### src/rtl/seg_arb_pkg.sv
// ============================================================================
// Module      : seg_arb_pkg
// Description : Shared types and constants for the seven-segment arbiter.
// Revision    : 1.0 - initial release
// ============================================================================
`default_nettype none

package seg_arb_pkg;

   typedef enum logic [1:0] {
      IDLE   = 2'd0,
      OWN    = 2'd1,
      SWITCH = 2'd2
   } arb_state_t;

   localparam logic [3:0] CODE_DASH  = 4'd10;
   localparam logic [3:0] CODE_BLANK = 4'd15;

   // Segment patterns, bit order gfedcba, active high
   localparam logic [6:0] SEG_0     = 7'b0111111;
   localparam logic [6:0] SEG_1     = 7'b0000110;
   localparam logic [6:0] SEG_2     = 7'b1011011;
   localparam logic [6:0] SEG_3     = 7'b1001111;
   localparam logic [6:0] SEG_4     = 7'b1100110;
   localparam logic [6:0] SEG_5     = 7'b1101101;
   localparam logic [6:0] SEG_6     = 7'b1111101;
   localparam logic [6:0] SEG_7     = 7'b0000111;
   localparam logic [6:0] SEG_8     = 7'b1111111;
   localparam logic [6:0] SEG_9     = 7'b1101111;
   localparam logic [6:0] SEG_DASH  = 7'b1000000;
   localparam logic [6:0] SEG_BLANK = 7'b0000000;

endpackage

`default_nettype wire

### src/rtl/seg7_decode.sv
// ============================================================================
// Module      : seg7_decode
// Description : 4-bit digit code to gfedcba segment pattern (10 = dash).
// Revision    : 1.0 - initial release
// ============================================================================
`default_nettype none

module seg7_decode
   import seg_arb_pkg::*;
(
   input  logic [3:0] i_code,
   output logic [6:0] o_seg
);

   always_comb begin
      o_seg = SEG_BLANK;
      case (i_code)
         4'd0:       o_seg = SEG_0;
         4'd1:       o_seg = SEG_1;
         4'd2:       o_seg = SEG_2;
         4'd3:       o_seg = SEG_3;
         4'd4:       o_seg = SEG_4;
         4'd5:       o_seg = SEG_5;
         4'd6:       o_seg = SEG_6;
         4'd7:       o_seg = SEG_7;
         4'd8:       o_seg = SEG_8;
         4'd9:       o_seg = SEG_9;
         CODE_DASH:  o_seg = SEG_DASH;
         CODE_BLANK: o_seg = SEG_BLANK;
         default:    o_seg = SEG_BLANK;
      endcase
   end

endmodule

`default_nettype wire

### src/rtl/seg_display_arbiter.sv
// ============================================================================
// Module      : seg_display_arbiter
// Description : Fixed-priority owner arbitration with minimum hold and
//               multiplexed 8-digit scan. Optional macro SEG_ARB_BLINK_EN
//               blinks the display while the top requester owns it.
// Revision    : 1.0 - initial release
// ============================================================================
`default_nettype none

module seg_display_arbiter
   import seg_arb_pkg::*;
#(
   parameter int NUM_REQ     = 3,
   parameter int SCAN_DIV    = 250000,
   parameter int HOLD_TICKS  = 400,
   parameter int BLINK_TICKS = 200
) (
   input  logic                    clk_100Mhz,
   input  logic                    reset,
   input  logic [NUM_REQ-1:0]      req,
   input  logic [NUM_REQ*32-1:0]   digits,
   input  logic [NUM_REQ*8-1:0]    digit_en,
   output logic [NUM_REQ-1:0]      grant,
   output logic [6:0]              segment_display,
   output logic [7:0]              AN,
   output logic                    scan_tick
);

   localparam int c_IW = (NUM_REQ > 1) ? $clog2(NUM_REQ) : 1;
   localparam int c_PW = (SCAN_DIV > 1) ? $clog2(SCAN_DIV) : 1;
   localparam int c_HW = $clog2(HOLD_TICKS + 1);
   localparam logic [c_PW-1:0]    c_PRESC_MAX = c_PW'(SCAN_DIV - 1);
   localparam logic [c_HW-1:0]    c_HOLD_MAX  = c_HW'(HOLD_TICKS);
   localparam logic [c_IW-1:0]    c_TOP       = c_IW'(NUM_REQ - 1);
   localparam logic [NUM_REQ-1:0] c_ONE       = NUM_REQ'(1);

   arb_state_t          r_state, w_state_nxt;
   logic [NUM_REQ-1:0]  r_grant, w_grant_nxt;
   logic [c_PW-1:0]     r_presc;
   logic [2:0]          r_idx;
   logic [c_HW-1:0]     r_hold;
   logic [7:0]          r_an;
   logic [6:0]          r_seg;
   logic                w_tick;
   logic                w_any_req;
   logic                w_own_req;
   logic                w_grant_chg;
   logic                w_blink_off;
   logic [c_IW-1:0]     w_own_idx;
   logic [c_IW-1:0]     w_hi_idx;
   logic [31:0]         w_sel_digits;
   logic [7:0]          w_sel_en;
   logic [3:0]          w_code;
   logic [6:0]          w_seg;
   logic [7:0]          w_an_raw;

   assign w_tick    = (r_presc == c_PRESC_MAX);
   assign w_any_req = |req;
   assign w_own_req = |(req & r_grant);

   always_ff @(posedge clk_100Mhz) begin
      if (reset) begin
         r_presc <= '0;
         r_idx   <= '0;
      end else begin
         r_presc <= w_tick ? '0 : r_presc + 1'b1;
         if (w_tick)
            r_idx <= r_idx + 3'd1;
      end
   end

   // Owner slice select and highest pending request
   always_comb begin
      w_own_idx    = '0;
      w_hi_idx     = '0;
      w_sel_digits = '0;
      w_sel_en     = '0;
      for (int r = 0; r < NUM_REQ; r++) begin
         if (r_grant[r]) begin
            w_own_idx    = c_IW'(r);
            w_sel_digits = digits[r*32 +: 32];
            w_sel_en     = digit_en[r*8 +: 8];
         end
         if (req[r])
            w_hi_idx = c_IW'(r);
      end
   end

   always_ff @(posedge clk_100Mhz) begin
      if (reset) begin
         r_state <= IDLE;
         r_grant <= '0;
      end else begin
         r_state <= w_state_nxt;
         r_grant <= w_grant_nxt;
      end
   end

   always_comb begin
      w_state_nxt = r_state;
      w_grant_nxt = r_grant;
      case (r_state)
         IDLE: begin
            if (w_any_req) begin
               w_state_nxt = OWN;
               w_grant_nxt = c_ONE << w_hi_idx;
            end
         end
         OWN: begin
            // Release wins over any simultaneous higher request
            if (!w_own_req) begin
               w_state_nxt = SWITCH;
               w_grant_nxt = '0;
            end else if ((w_hi_idx > w_own_idx) &&
                         ((w_hi_idx == c_TOP) || (r_hold == c_HOLD_MAX))) begin
               w_grant_nxt = c_ONE << w_hi_idx;
            end
         end
         SWITCH: begin
            if (w_tick) begin
               if (w_any_req) begin
                  w_state_nxt = OWN;
                  w_grant_nxt = c_ONE << w_hi_idx;
               end else begin
                  w_state_nxt = IDLE;
               end
            end
         end
         default: begin
            w_state_nxt = IDLE;
            w_grant_nxt = '0;
         end
      endcase
   end

   assign w_grant_chg = (w_grant_nxt != r_grant);

   always_ff @(posedge clk_100Mhz) begin
      if (reset || w_grant_chg)
         r_hold <= '0;
      else if (w_tick && (r_hold != c_HOLD_MAX))
         r_hold <= r_hold + 1'b1;
   end

`ifdef SEG_ARB_BLINK_EN
   localparam int c_BW = (BLINK_TICKS > 1) ? $clog2(2 * BLINK_TICKS) : 1;
   localparam logic [c_BW-1:0] c_BLINK_LAST = c_BW'(2 * BLINK_TICKS - 1);
   localparam logic [c_BW-1:0] c_BLINK_HALF = c_BW'(BLINK_TICKS);

   logic [c_BW-1:0] r_blink;

   always_ff @(posedge clk_100Mhz) begin
      if (reset || w_grant_chg)
         r_blink <= '0;
      else if (w_tick && r_grant[NUM_REQ-1])
         r_blink <= (r_blink == c_BLINK_LAST) ? '0 : r_blink + 1'b1;
   end

   // Visible half first, then dark half
   assign w_blink_off = r_grant[NUM_REQ-1] && (r_blink >= c_BLINK_HALF);
`else
   assign w_blink_off = 1'b0;
`endif

   assign w_code   = w_sel_digits[{r_idx, 2'b00} +: 4];
   assign w_an_raw = w_sel_en & (8'd1 << r_idx);

   seg7_decode u_decode (
      .i_code (w_code),
      .o_seg  (w_seg)
   );

   always_ff @(posedge clk_100Mhz) begin
      if (reset) begin
         r_an  <= '0;
         r_seg <= '0;
      end else if (w_tick) begin
         if (|r_grant) begin
            r_an  <= w_blink_off ? 8'd0 : w_an_raw;
            r_seg <= w_seg;
         end else begin
            r_an  <= '0;
            r_seg <= '0;
         end
      end
   end

   assign grant           = r_grant;
   assign AN              = r_an;
   assign segment_display = r_seg;
   assign scan_tick       = w_tick;

endmodule

`default_nettype wire

### config.mk
export PLATFORM = ihp-sg13g2
export DESIGN_NAME = seg_display_arbiter
export DESIGN_NICKNAME = d
export VERILOG_FILES = /design/src/rtl/seg_arb_pkg.sv /design/src/rtl/seg7_decode.sv /design/src/rtl/seg_display_arbiter.sv
export SDC_FILE = /design/constraint.sdc
export NUM_CORES = 1
export LEC_CHECK = 0
export BUFFER_PORTS_ARGS = -buffer_cell sg13g2_buf_2
export CORE_MARGIN = 20
export CORE_UTILIZATION = 48
export DETAILED_ROUTE_END_ITERATION = 7
export GPL_ROUTABILITY_DRIVEN = 0
export GPL_TIMING_DRIVEN = 0
export HOLD_SLACK_MARGIN = 0.06
export PLACE_DENSITY_LB_ADDON = 0.05
export SLEW_MARGIN = 20
export SYNTH_ARGS = -nofsm -noshare
export SYNTH_HDL_FRONTEND = slang
export SYNTH_HIERARCHICAL = 1
export SYNTH_SLANG_ARGS = --single-unit
### constraint.sdc
create_clock -name clk_100Mhz -period 2.34 [get_ports clk_100Mhz]
set_input_delay 0.468 -clock clk_100Mhz [delete_from_list [all_inputs] [get_ports clk_100Mhz]]
set_output_delay 0.468 -clock clk_100Mhz [all_outputs]
set_load 0.1 [all_outputs]
=== Word level (Yosys, flattened, before mapping) ===
Memory sizes are Yosys's and may differ from the RTL's.
Cells that the tools add are included.

* Register bits: 50
* Bits in read-only memories: 112
* Input bits: 125
* Logic and storage cells: 59
* Memories: 1

{| class="wikitable"
|+ Memory list
! memory !! depth !! width !! read ports !! clocked after Yosys merged registers in !! wr ports !! line !! text
|-
| (no name shown) || 16 || 7 || 1 || 0 || 0 || seg7_decode.sv:17 || <nowiki>case (i_code)</nowiki>
|}

* Add/sub/neg operators: 3
* Magnitude comparators: 1
* Eq/ne operators: 10
* Shifts and indexed selects: 3
* Multiplexer cells: 22
* Bitwise gates (word level): 2
* Reduce and logical (&&, ||, !) cells: 10

{| class="wikitable"
|+ Operators by type and width
! cell !! count
|-
| $mux W32 || 3
|-
| $mux W8 || 4
|-
| $shiftx A32 B6 Y4 || 1
|-
| $add A18 B1 Y18 const B || 1
|-
| $eq A18 B18 Y1 const B || 1
|-
| $mux W3 || 4
|-
| $mux W2 || 5
|-
| $add A9 B1 Y9 const B || 1
|-
| $eq A9 B9 Y1 const B || 1
|-
| $ne A9 B9 Y1 const B || 1
|-
| $pmux W3 S3 || 1
|-
| $reduce_or A3 Y1 || 3
|-
| $and A8 B8 Y8 || 1
|-
| $shl A1 B3 Y8 const A || 1
|-
| $mux W7 || 1
|-
| $ne A2 B2 Y1 const B || 3
|-
| $pmux W2 S3 || 1
|-
| $eq A2 B2 Y1 const B || 2
|-
| $add A3 B1 Y3 const B || 1
|-
| $and A3 B3 Y3 || 1
|-
| $mux W1 || 3
|-
| $ne A3 B3 Y1 || 1
|-
| $reduce_and A3 Y1 || 1
|-
| $shl A1 B2 Y3 const A || 1
|-
| other kinds (6) || 8
|}

=== Longest topological paths before layout ===
Gate-level depths: netlist (run 1).

* Depth in word-level cells: 10
* Gate-level depth with buffers: 14
* Gate-level depth less buffers: 12

=== Hierarchy ===
The synthesis (run 1) kept the hierarchy.

{| class="wikitable"
|+ Modules (own cells, without submodules)
! module !! times used !! cells each !! area each (um^2) !! seq. area each (um^2)
|-
| seg_display_arbiter || 1 || 392 || 6229.2 || 2449.4
|-
| seg7_decode || 1 || 23 || 219.5 || 0.0
|}

=== Worst setup path before layout (run 1) ===
Ideal clock, no wire load.

* Kind: register -> register
* Start point: register r_grant[0], in the netlist grant[0]
* End point: register r_seg[3], in the netlist segment_display[3]
* Library setup time: 0.119 ns
* Arrival time: 2.046 ns
* Data required time: 2.221 ns
* Path slack: 0.175 ns
* Cell stages (with the launch flop): 14
* Buffers on the path: 3
* Period minus slack after synthesis: 2.165 ns
* Path through: dfrbpq_1 buf_1 nor2b_1 buf_1 buf_1 a22oi_1 mux4_1 inv_1 mux4_1 nor2b_1 a22oi_1 and3_1 a22oi_1 inv_1

* Longest elaborated chain between the ends: 6
* Elaborated cells on any way between the ends: 7

{| class="wikitable"
|+ RTL lines
! what !! line !! text
|-
| start: declaration || seg_display_arbiter.sv:38 || <nowiki>logic [NUM_REQ-1:0] r_grant, w_grant_nxt;</nowiki>
|-
| start signal: assignment || seg_display_arbiter.sv:95 || <nowiki>r_grant <= w_grant_nxt;</nowiki>
|-
| $mux W32 (3 in series) || seg_display_arbiter.sv:79 || <nowiki>if (r_grant[r]) begin</nowiki>
|-
| $shiftx A32 B6 Y4 || seg_display_arbiter.sv:165 || <nowiki>assign w_code = w_sel_digits[{r_idx, 2'b00} +: 4];</nowiki>
|-
| via w_code[2] || seg_display_arbiter.sv:53 || <nowiki>logic [3:0] w_code;</nowiki>
|-
| $mem_v2 Z16 W7 || - ||
|-
| via w_seg[3] || seg_display_arbiter.sv:54 || <nowiki>logic [6:0] w_seg;</nowiki>
|-
| $mux W7 || seg_display_arbiter.sv:178 || <nowiki>if (|r_grant) begin</nowiki>
|-
| end signal: assignment || seg_display_arbiter.sv:180 || <nowiki>r_seg <= w_seg;</nowiki>
|-
| end: declaration || seg_display_arbiter.sv:43 || <nowiki>logic [6:0] r_seg;</nowiki>
|}

The timed path passes the listed nets, and every way through them passes these cells.
A chain may end at the register's enable or synchronous reset.

=== Final worst setup path (run 1) ===
Ends and elaborated chain as after synthesis.

==> results.json, run 1 <==
{
  "finalClockSkew_ns": 0.004509,
  "critPathMaxStageDelay_ns": 0.26,
  "max-slew-margin-rel": 0.8792,
  "fillerInstances": 664,
  "pwr-share-comb": 0.162,
  "path_cells": "buf_2 -> nor2b_1 -> buf_1 -> buf_2 -> buf_1 -> buf_2 -> a22oi_1 -> mux4_1 -> inv_1 -> mux4_1 -> nor2b_1 -> a22oi_1 -> and3_1 -> a22oi_1 -> inv_1",
  "die_area_um2": 24310,
  "wl_metal2_um": 10180,
  "rows": 29,
  "layoutNonFillerInstCount": 643,
  "cts_buffer_depth": 2,
  "grt_pass1_vias": 3691,
  "drv_fanout": 0,
  "syn2layout_area_growth_pct": 30.63,
  "setup_violations": 0,
  "worstPathMaxFanout": 8,
  "switching_share": 0.1937,
  "die_w_um": 155.9,
  "drtIter0Drc": 238,
  "numCtsBuffers": 9,
  "grt_setup_unrepaired": "no",
  "min_path_type": "reg2reg",
  "maxSlewViolCount": 0,
  "power_mw": 1.803,
  "wl_um": 17600,
  "antenna_cells": 0,
  "final-hold-violation-count": 0,
  "power.leakage_nw": 304.5,
  "worstPathArrival_ns": 2.30,
  "synthCells": 415,
  "initial_utilization": 0.5087,
  "pin_count": 144,
  "r2r_slack_ns": 0.16,
  "top_layer": "Metal4",
  "reg2reg_to": "segment_display[3]$_SDFFE_PP0P_",
  "cts_tree": "built",
  "vias": 3752,
  "p_sw_mw": 0.3491,
  "status": "complete, no violations",
  "r2r-start": "grant[0]$_SDFF_PP0_",
  "die-height_um": 155.9,
  "grt_overflow": 0,
  "mostFrequentLayoutCell": "buf_2",
  "fin_crit_sh": 0.9315,
  "antenna_found_initial": 0,
  "dp_hpwl_um": 14970,
  "syn_avg_cell_area_um2": 15.54,
  "p_per_area_nw_per_um2": 214.0,
  "worst_path_max_delay_cell": "mux4_1",
  "reg2reg_depth": 15,
  "max_clock_freq_ghz": 0.4588,
  "cp_num_buf_inv": 7,
  "dr.pass1.iters": 5,
  "hp-start": "AN[2]$_SDFFE_PP0P_",
  "cp_top_family": "buffers and inverters",
  "holdPathStages": 2,
  "dp_cells": 629,
  "min_to": "AN[2]$_SDFFE_PP0P_",
  "grt_pass1_wl_um": 25990,
  "pre_cts_slack_ns": -0.05864,
  "cts_resized": 2,
  "post-cts-setup-buffers": 0,
  "maxCapViolCount": 0,
  "start_kind": "flop",
  "ys_seq_area_frac": 0.3798,
  "grt_max_degree": 9,
  "viasPerCell": 5.835,
  "multi_input_area_um2": 3632,
  "synth_area_um2": 6450,
  "ys_ff_latch": 50,
  "yosysWarnings": 4,
  "drcViolationCount": 0,
  "tightest_slew_ns": 0.3028,
  "mostFrequentLayoutCells": "151 x buf_2, 50 x dfrbpq_1, 50 x tiehi",
  "clk_pin_slew_ns": 0.05,
  "worst_slack_ns": 0.1604,
  "crit_type": "reg2reg",
  "hold_buffers": 0,
  "final_layout_size_suffix_gt1_frac": 0.2566,
  "tap_cells": 0,
  "core-area_um2": 12680,
  "final-seq-area_um2": 2449,
  "fin_nets": 764,
  "cp.required_ns": 2.47,
  "grt_use_total": 0.09724,
  "clk-insertion-delay-late_ns": 0.24,
  "route.metal3.wl_um": 6566,
  "io_buffers": 141,
  "intPower_mw": 1.453,
  "wl_per_cell_um": 27.37,
  "p_seq_frac": 0.651,
  "clock_power_share": 0.187,
  "cts.sinks": 50,
  "finalCriticalPeriod_ns": 2.180,
  "postRouteAntennaNets": 0,
  "vdd_drop_max_mv": 4.365,
  "htree_levels": 3,
  "wl_metal4_um": 853,
  "cts_root_buf": "buf_4",
  "ys_types": 32,
  "end_kind": "flop"
}
-- worst min-delay path, cell delays in order (launching register included) --
cell	delay [ns]
dfrbpq_1	0.18
nand2_1	0.03
a21oi_1	0.05
-- layout make-up --
type / instances / share of cell area
sequential: 50 / 0.2907
clock inverter: 6 / 0.003876
inverter: 21 / 0.01357
tie: 50 / 0.04307
clock buffer: 9 / 0.01550
multi-input combinational: 311 / 0.4311
buffer: 31 / 0.02864
timing repair buffer: 165 / 0.1736
-- synth_stat cells, drive strengths merged --
| library cell | n | share of area |
|---|---|---|
| dfrbpq | 50 | 0.38 |
| nor2 | 45 | 0.051 |
| a22oi | 39 | 0.066 |
| buf | 32 | 0.038 |
| nand2 | 30 | 0.034 |
| inv | 21 | 0.018 |
| a21oi | 19 | 0.027 |
| and2 | 19 | 0.027 |
| mux4 | 19 | 0.11 |
| o21ai | 19 | 0.027 |
| xnor2 | 18 | 0.041 |
| nor2b | 15 | 0.022 |
| nand2b | 12 | 0.017 |
| nand4 | 12 | 0.020 |
| nand3 | 11 | 0.015 |
| nor3 | 10 | 0.015 |
| xor2 | 9 | 0.020 |
| a221oi | 7 | 0.016 |
| nor4 | 6 | 0.010 |
| or2 | 5 | 0.0070 |
| and4 | 4 | 0.0090 |
| mux2 | 4 | 0.011 |
| a21o | 3 | 0.0059 |
| and3 | 2 | 0.0039 |
| nand3b | 2 | 0.0039 |
| or4 | 1 | 0.0023 |
| tiehi | 1 | 0.0011 |
-- state kept, by name, summed over array words and instances (netlist names) --
signal           count
r_presc             18
grant                3
AN                   8
r_hold               9
r_state              2
r_idx                3
segment_display      7
-- power by group through the flow --
stage / Sequential (mW) / Clock [mW] / Combinational (mW)
floorplan: 1.20 / 0 / 0.155
global placement: 1.19 / 0 / 0.267
detailed placement: 1.19 / 0 / 0.285
CTS: 1.17 / 0.349 / 0.287
global route: 1.17 / 0.377 / 0.315
finish: 1.17 / 0.337 / 0.293
-- cells by family after synthesis --
family | Yosys count | share of synthesized area
AO/OA/AOI/OAI | 87 | 0.1407
buffers and inverters | 53 | 0.05599
XOR/XNOR | 27 | 0.06077
AND/OR/NAND/NOR | 174 | 0.2380
multiplexers | 23 | 0.1235
flip-flops | 50 | 0.3798
other | 1 | 0.001125
-- layer usage --
layer,global-route usage,vias up
Metal1,-,1945
Metal2,0.2772,1681
Metal3,0.1300,126
Metal4,0,0
Metal5,0,-
-- per-stage QoR --
step	instance area, um^2	hold WS, ns	setup TNS [ns]	util
after global routing	8426	0.3163	0	0.6645
after floorplan	6806	0.2809	0	-
after detailed placement	8259	0.2826	-0.09844	0.6513
after CTS	8426	0.2968	0	0.6645
final	8426	0.2978	0	0.6645
after global placement	8085	0.2840	0	0.6376
-- worst max path at each step --
| stage | startpoint | endpoint | slack [ns] | cells past startpoint |
|---|---|---|---|---|
| CTS | grant[0]$_SDFF_PP0_ | segment_display[3]$_SDFFE_PP0P_ | 0.05 | 15 |
| global placement | grant[0]$_SDFF_PP0_ | segment_display[3]$_SDFFE_PP0P_ | 0.22 | 13 |
| global route | grant[0]$_SDFF_PP0_ | segment_display[3]$_SDFFE_PP0P_ | 0.04 | 15 |
| floorplan | grant[0]$_SDFF_PP0_ | segment_display[3]$_SDFFE_PP0P_ | 0.17 | 13 |
| detailed placement | r_idx[1]$_SDFFE_PP0P_ | segment_display[3]$_SDFFE_PP0P_ | -0.06 | 14 |
| finish | grant[0]$_SDFF_PP0_ | segment_display[3]$_SDFFE_PP0P_ | 0.16 | 15 |
No activity file was read; power rests on OpenSTA's default activity.
==> run 2: changes to the inputs <==
--- a/config.mk
+++ b/config.mk
@@ -7,7 +7,7 @@
 export LEC_CHECK = 0
 export BUFFER_PORTS_ARGS = -buffer_cell sg13g2_buf_2
 export CORE_MARGIN = 20
-export CORE_UTILIZATION = 48
+export CORE_UTILIZATION = 30
 export DETAILED_ROUTE_END_ITERATION = 7
 export GPL_ROUTABILITY_DRIVEN = 0
 export GPL_TIMING_DRIVEN = 0
==> results.json, run 2 (same netlist as run 1, synthesis figures left out) <==
{
  "status": "complete, no violations",
  "vdd_drop_max_mv": 1.928,
  "initial_utilization": 0.3067,
  "final_util": 0.4049,
  "die_w_um": 186.6,
  "drtIter0Drc": 220,
  "fin_crit_sh": 0.9341,
  "setup_violations": 0,
  "grt_use_total": 0.07372,
  "htree_levels": 3,
  "post-route-cell-area_um2": 8515,
  "reg2reg_depth": 14,
  "holdPathStages": 2,
  "max_clock_freq_ghz": 0.4575,
  "whs_ns": 0.3014,
  "hold_buffers": 0,
  "tightest_slew_ns": 0.4159,
  "die_area_um2": 34830,
  "pin_count": 144,
  "drcViolationCount": 0,
  "tap_cells": 0,
  "grt_overflow": 0,
  "layoutNonFillerInstCount": 644,
  "wl_um": 18850,
  "postRouteAntennaNets": 0,
  "io_buffers": 141,
  "numCtsBuffers": 9,
  "dp_cells": 629,
  "grt_max_degree": 9,
  "final_layout_size_suffix_gt1_frac": 0.2562,
  "min_path_type": "reg2reg",
  "mostFrequentLayoutCell": "buf_2",
  "power.leakage_nw": 807.5,
  "finalCriticalPeriod_ns": 2.186,
  "power_mw": 1.987,
  "cts.sinks": 50,
  "worstPathArrival_ns": 2.25,
  "drv_fanout": 0,
  "end_kind": "flop",
  "fin_nets": 765,
  "vias": 3584,
  "maxSlewViolCount": 0,
  "dr.pass1.iters": 6,
  "mostFrequentLayoutCells": "151 x buf_2, 50 x dfrbpq_1, 50 x tiehi",
  "cts_root_buf": "buf_8",
  "rows": 38,
  "largest_reg_flops": 18,
  "cts_buffer_depth": 2,
  "max-slew-margin-rel": 0.8341,
  "clk_pin_slew_ns": 0.03,
  "dp_hpwl_um": 16000,
  "antenna_found_initial": 0,
  "grt_pass1_vias": 3782,
  "wl_per_cell_um": 29.27,
  "worstPathMaxFanout": 8,
  "viasPerCell": 5.565,
  "final-hold-violation-count": 0,
  "syn2layout_area_growth_pct": 32.01,
  "maxCapViolCount": 0,
  "crit_type": "reg2reg",
  "core-area_um2": 21030,
  "die-height_um": 186.6,
  "top_register": "r_presc",
  "cts_tree": "built",
  "clk-insertion-delay-late_ns": 0.18,
  "grt_setup_unrepaired": "no",
  "place_area_um2": 8259,
  "antenna_cells": 0,
  "p_per_area_nw_per_um2": 233.4,
  "finalClockSkew_ns": 0.003355,
  "grt_pass1_wl_um": 27930,
  "start_kind": "flop",
  "cp.required_ns": 2.40
}
run 2: changes by cell type in the layout (fill, tap and decap cells not counted):
| cell | before | now |
|---|---|---|
| buf_1 | 44 | 45 |
| buf_8 | 0 | 9 |
| buf_4 | 10 | 1 |
run 2: final timing paths:
path / startpoint / endpoint / slack (ns)
setup / recovery: r_idx[1]$_SDFFE_PP0P_ / segment_display[3]$_SDFFE_PP0P_ / 0.15
hold reg to reg: AN[2]$_SDFFE_PP0P_ / AN[2]$_SDFFE_PP0P_ / 0.30
setup reg to reg: r_idx[1]$_SDFFE_PP0P_ / segment_display[3]$_SDFFE_PP0P_ / 0.15
hold / removal: AN[2]$_SDFFE_PP0P_ / AN[2]$_SDFFE_PP0P_ / 0.30
run 2: area by class of cell:
type / count / area, um^2
fill: 1386 / 12510
multi-input combinational: 311 / 3632
sequential: 50 / 2449
timing repair buffer: 165 / 1462
tie: 50 / 362.9
buffer: 32 / 248.6
clock buffer: 9 / 212.3
inverter: 21 / 114.3
clock inverter: 6 / 32.66
run 2: metal layers:
layer	part of all wire	wire length, um	vias to the layer above	GRT usage
Metal1	-	-	1949	-
Metal4	0.017	328	0	0
Metal3	0.41	7812	41	0.1103
Metal5	0	0	-	0
Metal2	0.57	10710	1594	0.1940
run 2: critical path, stage by stage (launching register included):
cell and delay [ns]:
dfrbpq_1 0.17, buf_1 0.23, buf_2 0.20, buf_2 0.20, buf_1 0.13, buf_2 0.17
mux4_1 0.18, nand2_1 0.05, o21ai_1 0.07, mux2_1 0.22, nor2_2 0.12, a22oi_1 0.10
and3_1 0.11, a22oi_1 0.07, inv_1 0.04
run 2: power breakdown:
part	switching, mW	internal (mW)
sequential	0.00602	1.17
clock	0.226	0.291
combinational	0.155	0.137
total	0.386	1.60
run 2: through the flow:
step	TNS (ns)	worst slack (ns)
after global placement	0	0.1361
after CTS	0	0.03764
after floorplan	0	0.1748
after global routing	0	0.01853
final	0	0.1542
after detailed placement	-0.1669	-0.07234
run 2: repair_timing:
item                                   4_1_cts  5_1_grt
resized for setup                            2        4
setup endpoints to repair                    4        7
endpoints found under the hold margin        0        0
pin swaps                                    0        0
setup buffers                                0        0
==> run 3: changes to the inputs <==
--- a/config.mk
+++ b/config.mk
@@ -8,10 +8,12 @@
 export BUFFER_PORTS_ARGS = -buffer_cell sg13g2_buf_2
 export CORE_MARGIN = 20
 export CORE_UTILIZATION = 30
+export CTS_CLUSTER_DIAMETER = 200
 export DETAILED_ROUTE_END_ITERATION = 7
 export GPL_ROUTABILITY_DRIVEN = 0
 export GPL_TIMING_DRIVEN = 0
 export HOLD_SLACK_MARGIN = 0.06
+export MAX_ROUTING_LAYER = Metal4
 export PLACE_DENSITY_LB_ADDON = 0.05
 export SLEW_MARGIN = 20
 export SYNTH_ARGS = -nofsm -noshare
==> results.json, run 3 (same netlist as run 1, synthesis figures left out) <==
{
  "final_layout_size_suffix_gt1_frac": 0.2562,
  "largest_reg_flops": 18,
  "start_kind": "flop",
  "fin_crit_sh": 0.9296,
  "layoutNonFillerInstCount": 644,
  "htree_levels": 3,
  "crit_type": "reg2reg",
  "mostFrequentLayoutCell": "buf_2",
  "worst_slack_ns": 0.1647,
  "fin_nets": 765,
  "tightest_slew_ns": 0.4266,
  "pre_cts_slack_ns": -0.07234,
  "min_to": "AN[2]$_SDFFE_PP0P_",
  "dr.pass1.iters": 6,
  "viasPerCell": 5.596,
  "vias": 3604,
  "cp_common_cell": "buf_2",
  "die_w_um": 186.6,
  "vdd_drop_max_mv": 1.929,
  "mostFrequentLayoutCells": "151 x buf_2, 50 x dfrbpq_1, 50 x tiehi",
  "die_area_um2": 34830,
  "clk_pin_slew_ns": 0.03,
  "wl_um": 18870,
  "critPathMaxStageDelay_ns": 0.23,
  "cts_root_buf": "buf_8",
  "worstPathArrival_ns": 2.24,
  "dp_hpwl_um": 16000,
  "reg2reg_to": "segment_display[3]$_SDFFE_PP0P_",
  "top_register": "r_presc",
  "r2r_slack_ns": 0.16,
  "power.leakage_nw": 807.5,
  "cp.required_ns": 2.40,
  "dp_cells": 629,
  "finalCriticalPeriod_ns": 2.175,
  "max-slew-margin-rel": 0.8299,
  "holdPathStages": 2,
  "status": "complete, no violations",
  "worst_path_max_delay_cell": "buf_1",
  "max_clock_freq_ghz": 0.4597,
  "io_buffers": 141,
  "cts_buffer_depth": 2,
  "grt_pass1_wl_um": 27910,
  "final-hold-violation-count": 0,
  "hp-start": "AN[2]$_SDFFE_PP0P_",
  "min_path_type": "reg2reg",
  "syn2layout_area_growth_pct": 32.01,
  "p_per_area_nw_per_um2": 233.4,
  "finalClockSkew_ns": 0.004714,
  "drtIter0Drc": 180,
  "clk-insertion-delay-late_ns": 0.18,
  "worstPathMaxFanout": 8,
  "antenna_found_initial": 0,
  "grt_pass1_vias": 3825,
  "setup_violations": 0,
  "maxCapViolCount": 0,
  "end_kind": "flop",
  "tap_cells": 0,
  "initial_utilization": 0.3067,
  "grt_overflow": 0,
  "maxSlewViolCount": 0,
  "wl_per_cell_um": 29.29,
  "drcViolationCount": 0,
  "grt_max_degree": 9,
  "r2r-start": "r_idx[1]$_SDFFE_PP0P_",
  "pin_count": 144,
  "postRouteAntennaNets": 0,
  "drv_fanout": 0,
  "cts_tree": "built",
  "fin_tns_setup_ns": 0,
  "cts.sinks": 50,
  "die-height_um": 186.6,
  "grt_use_total": 0.1022,
  "numCtsBuffers": 9,
  "post-cts-setup-buffers": 0,
  "core-area_um2": 21030,
  "grt_setup_unrepaired": "no",
  "rows": 38,
  "reg2reg_depth": 14,
  "antenna_cells": 0,
  "path_cells": "buf_1 -> buf_2 -> buf_2 -> buf_1 -> buf_2 -> mux4_1 -> nand2_1 -> o21ai_1 -> mux2_1 -> nor2_2 -> a22oi_1 -> and3_1 -> a22oi_1 -> inv_1",
  "final_util": 0.4049
}
run 3: cell counts in the layout (fill, tap and decap cells not counted):
No cell type changed its count.
run 3: timing repair:
action                                  CTS  global route
gates resized for setup                   2             4
hold buffers                              0             0
endpoints found under the setup margin    4             7
run 3: routing by layer:
| layer | global-route usage | routed length (um) | vias to the layer above |
|---|---|---|---|
| Metal2 | 0.1939 | 10710 | 1599 |
| Metal3 | 0.1104 | 7822 | 55 |
| Metal1 | - | - | 1950 |
| Metal4 | 0 | 330 | 0 |
| Metal5 | - | 0 | - |
run 3: worst max path at each step:
stage / from / to / slack, ns
after floorplan: grant[0]$_SDFF_PP0_ / segment_display[3]$_SDFFE_PP0P_ / 0.17
after global placement: grant[0]$_SDFF_PP0_ / segment_display[3]$_SDFFE_PP0P_ / 0.14
after detailed placement: r_idx[1]$_SDFFE_PP0P_ / segment_display[3]$_SDFFE_PP0P_ / -0.07
after CTS: r_idx[1]$_SDFFE_PP0P_ / segment_display[3]$_SDFFE_PP0P_ / 0.04
after global routing: r_idx[1]$_SDFFE_PP0P_ / segment_display[3]$_SDFFE_PP0P_ / 0.02
final: r_idx[1]$_SDFFE_PP0P_ / segment_display[3]$_SDFFE_PP0P_ / 0.16
run 3: area by class of cell:
type | instances | area [um^2]
clock inverter | 6 | 32.66
sequential | 50 | 2449
multi-input combinational | 311 | 3632
timing repair buffer | 165 | 1462
buffer | 32 | 248.6
inverter | 21 | 114.3
tie | 50 | 362.9
clock buffer | 9 | 212.3
fill | 1386 | 12510
run 3: per-stage QoR:
step / power, mW / area (um^2) / hold WS [ns]
finish: 1.988 / 8515 / 0.3000
global route: 2.062 / 8515 / 0.3249
CTS: 2.002 / 8508 / 0.3071
detailed placement: 1.478 / 8259 / 0.2878
global placement: 1.466 / 8085 / 0.2857
floorplan: 1.354 / 6806 / 0.2809
run 3: power by group:
group / internal, mW / switching, mW
Combinational: 0.137 / 0.154
Sequential: 1.17 / 0.00592
Clock: 0.291 / 0.226
Total: 1.60 / 0.387
run 3: critical path: cells and delay by family (launching register included):
family	cells	cell delay (ns)
buf+inv	6	0.97
flops	1	0.17
compound gates	3	0.25
mux	2	0.40
simple gates	3	0.28
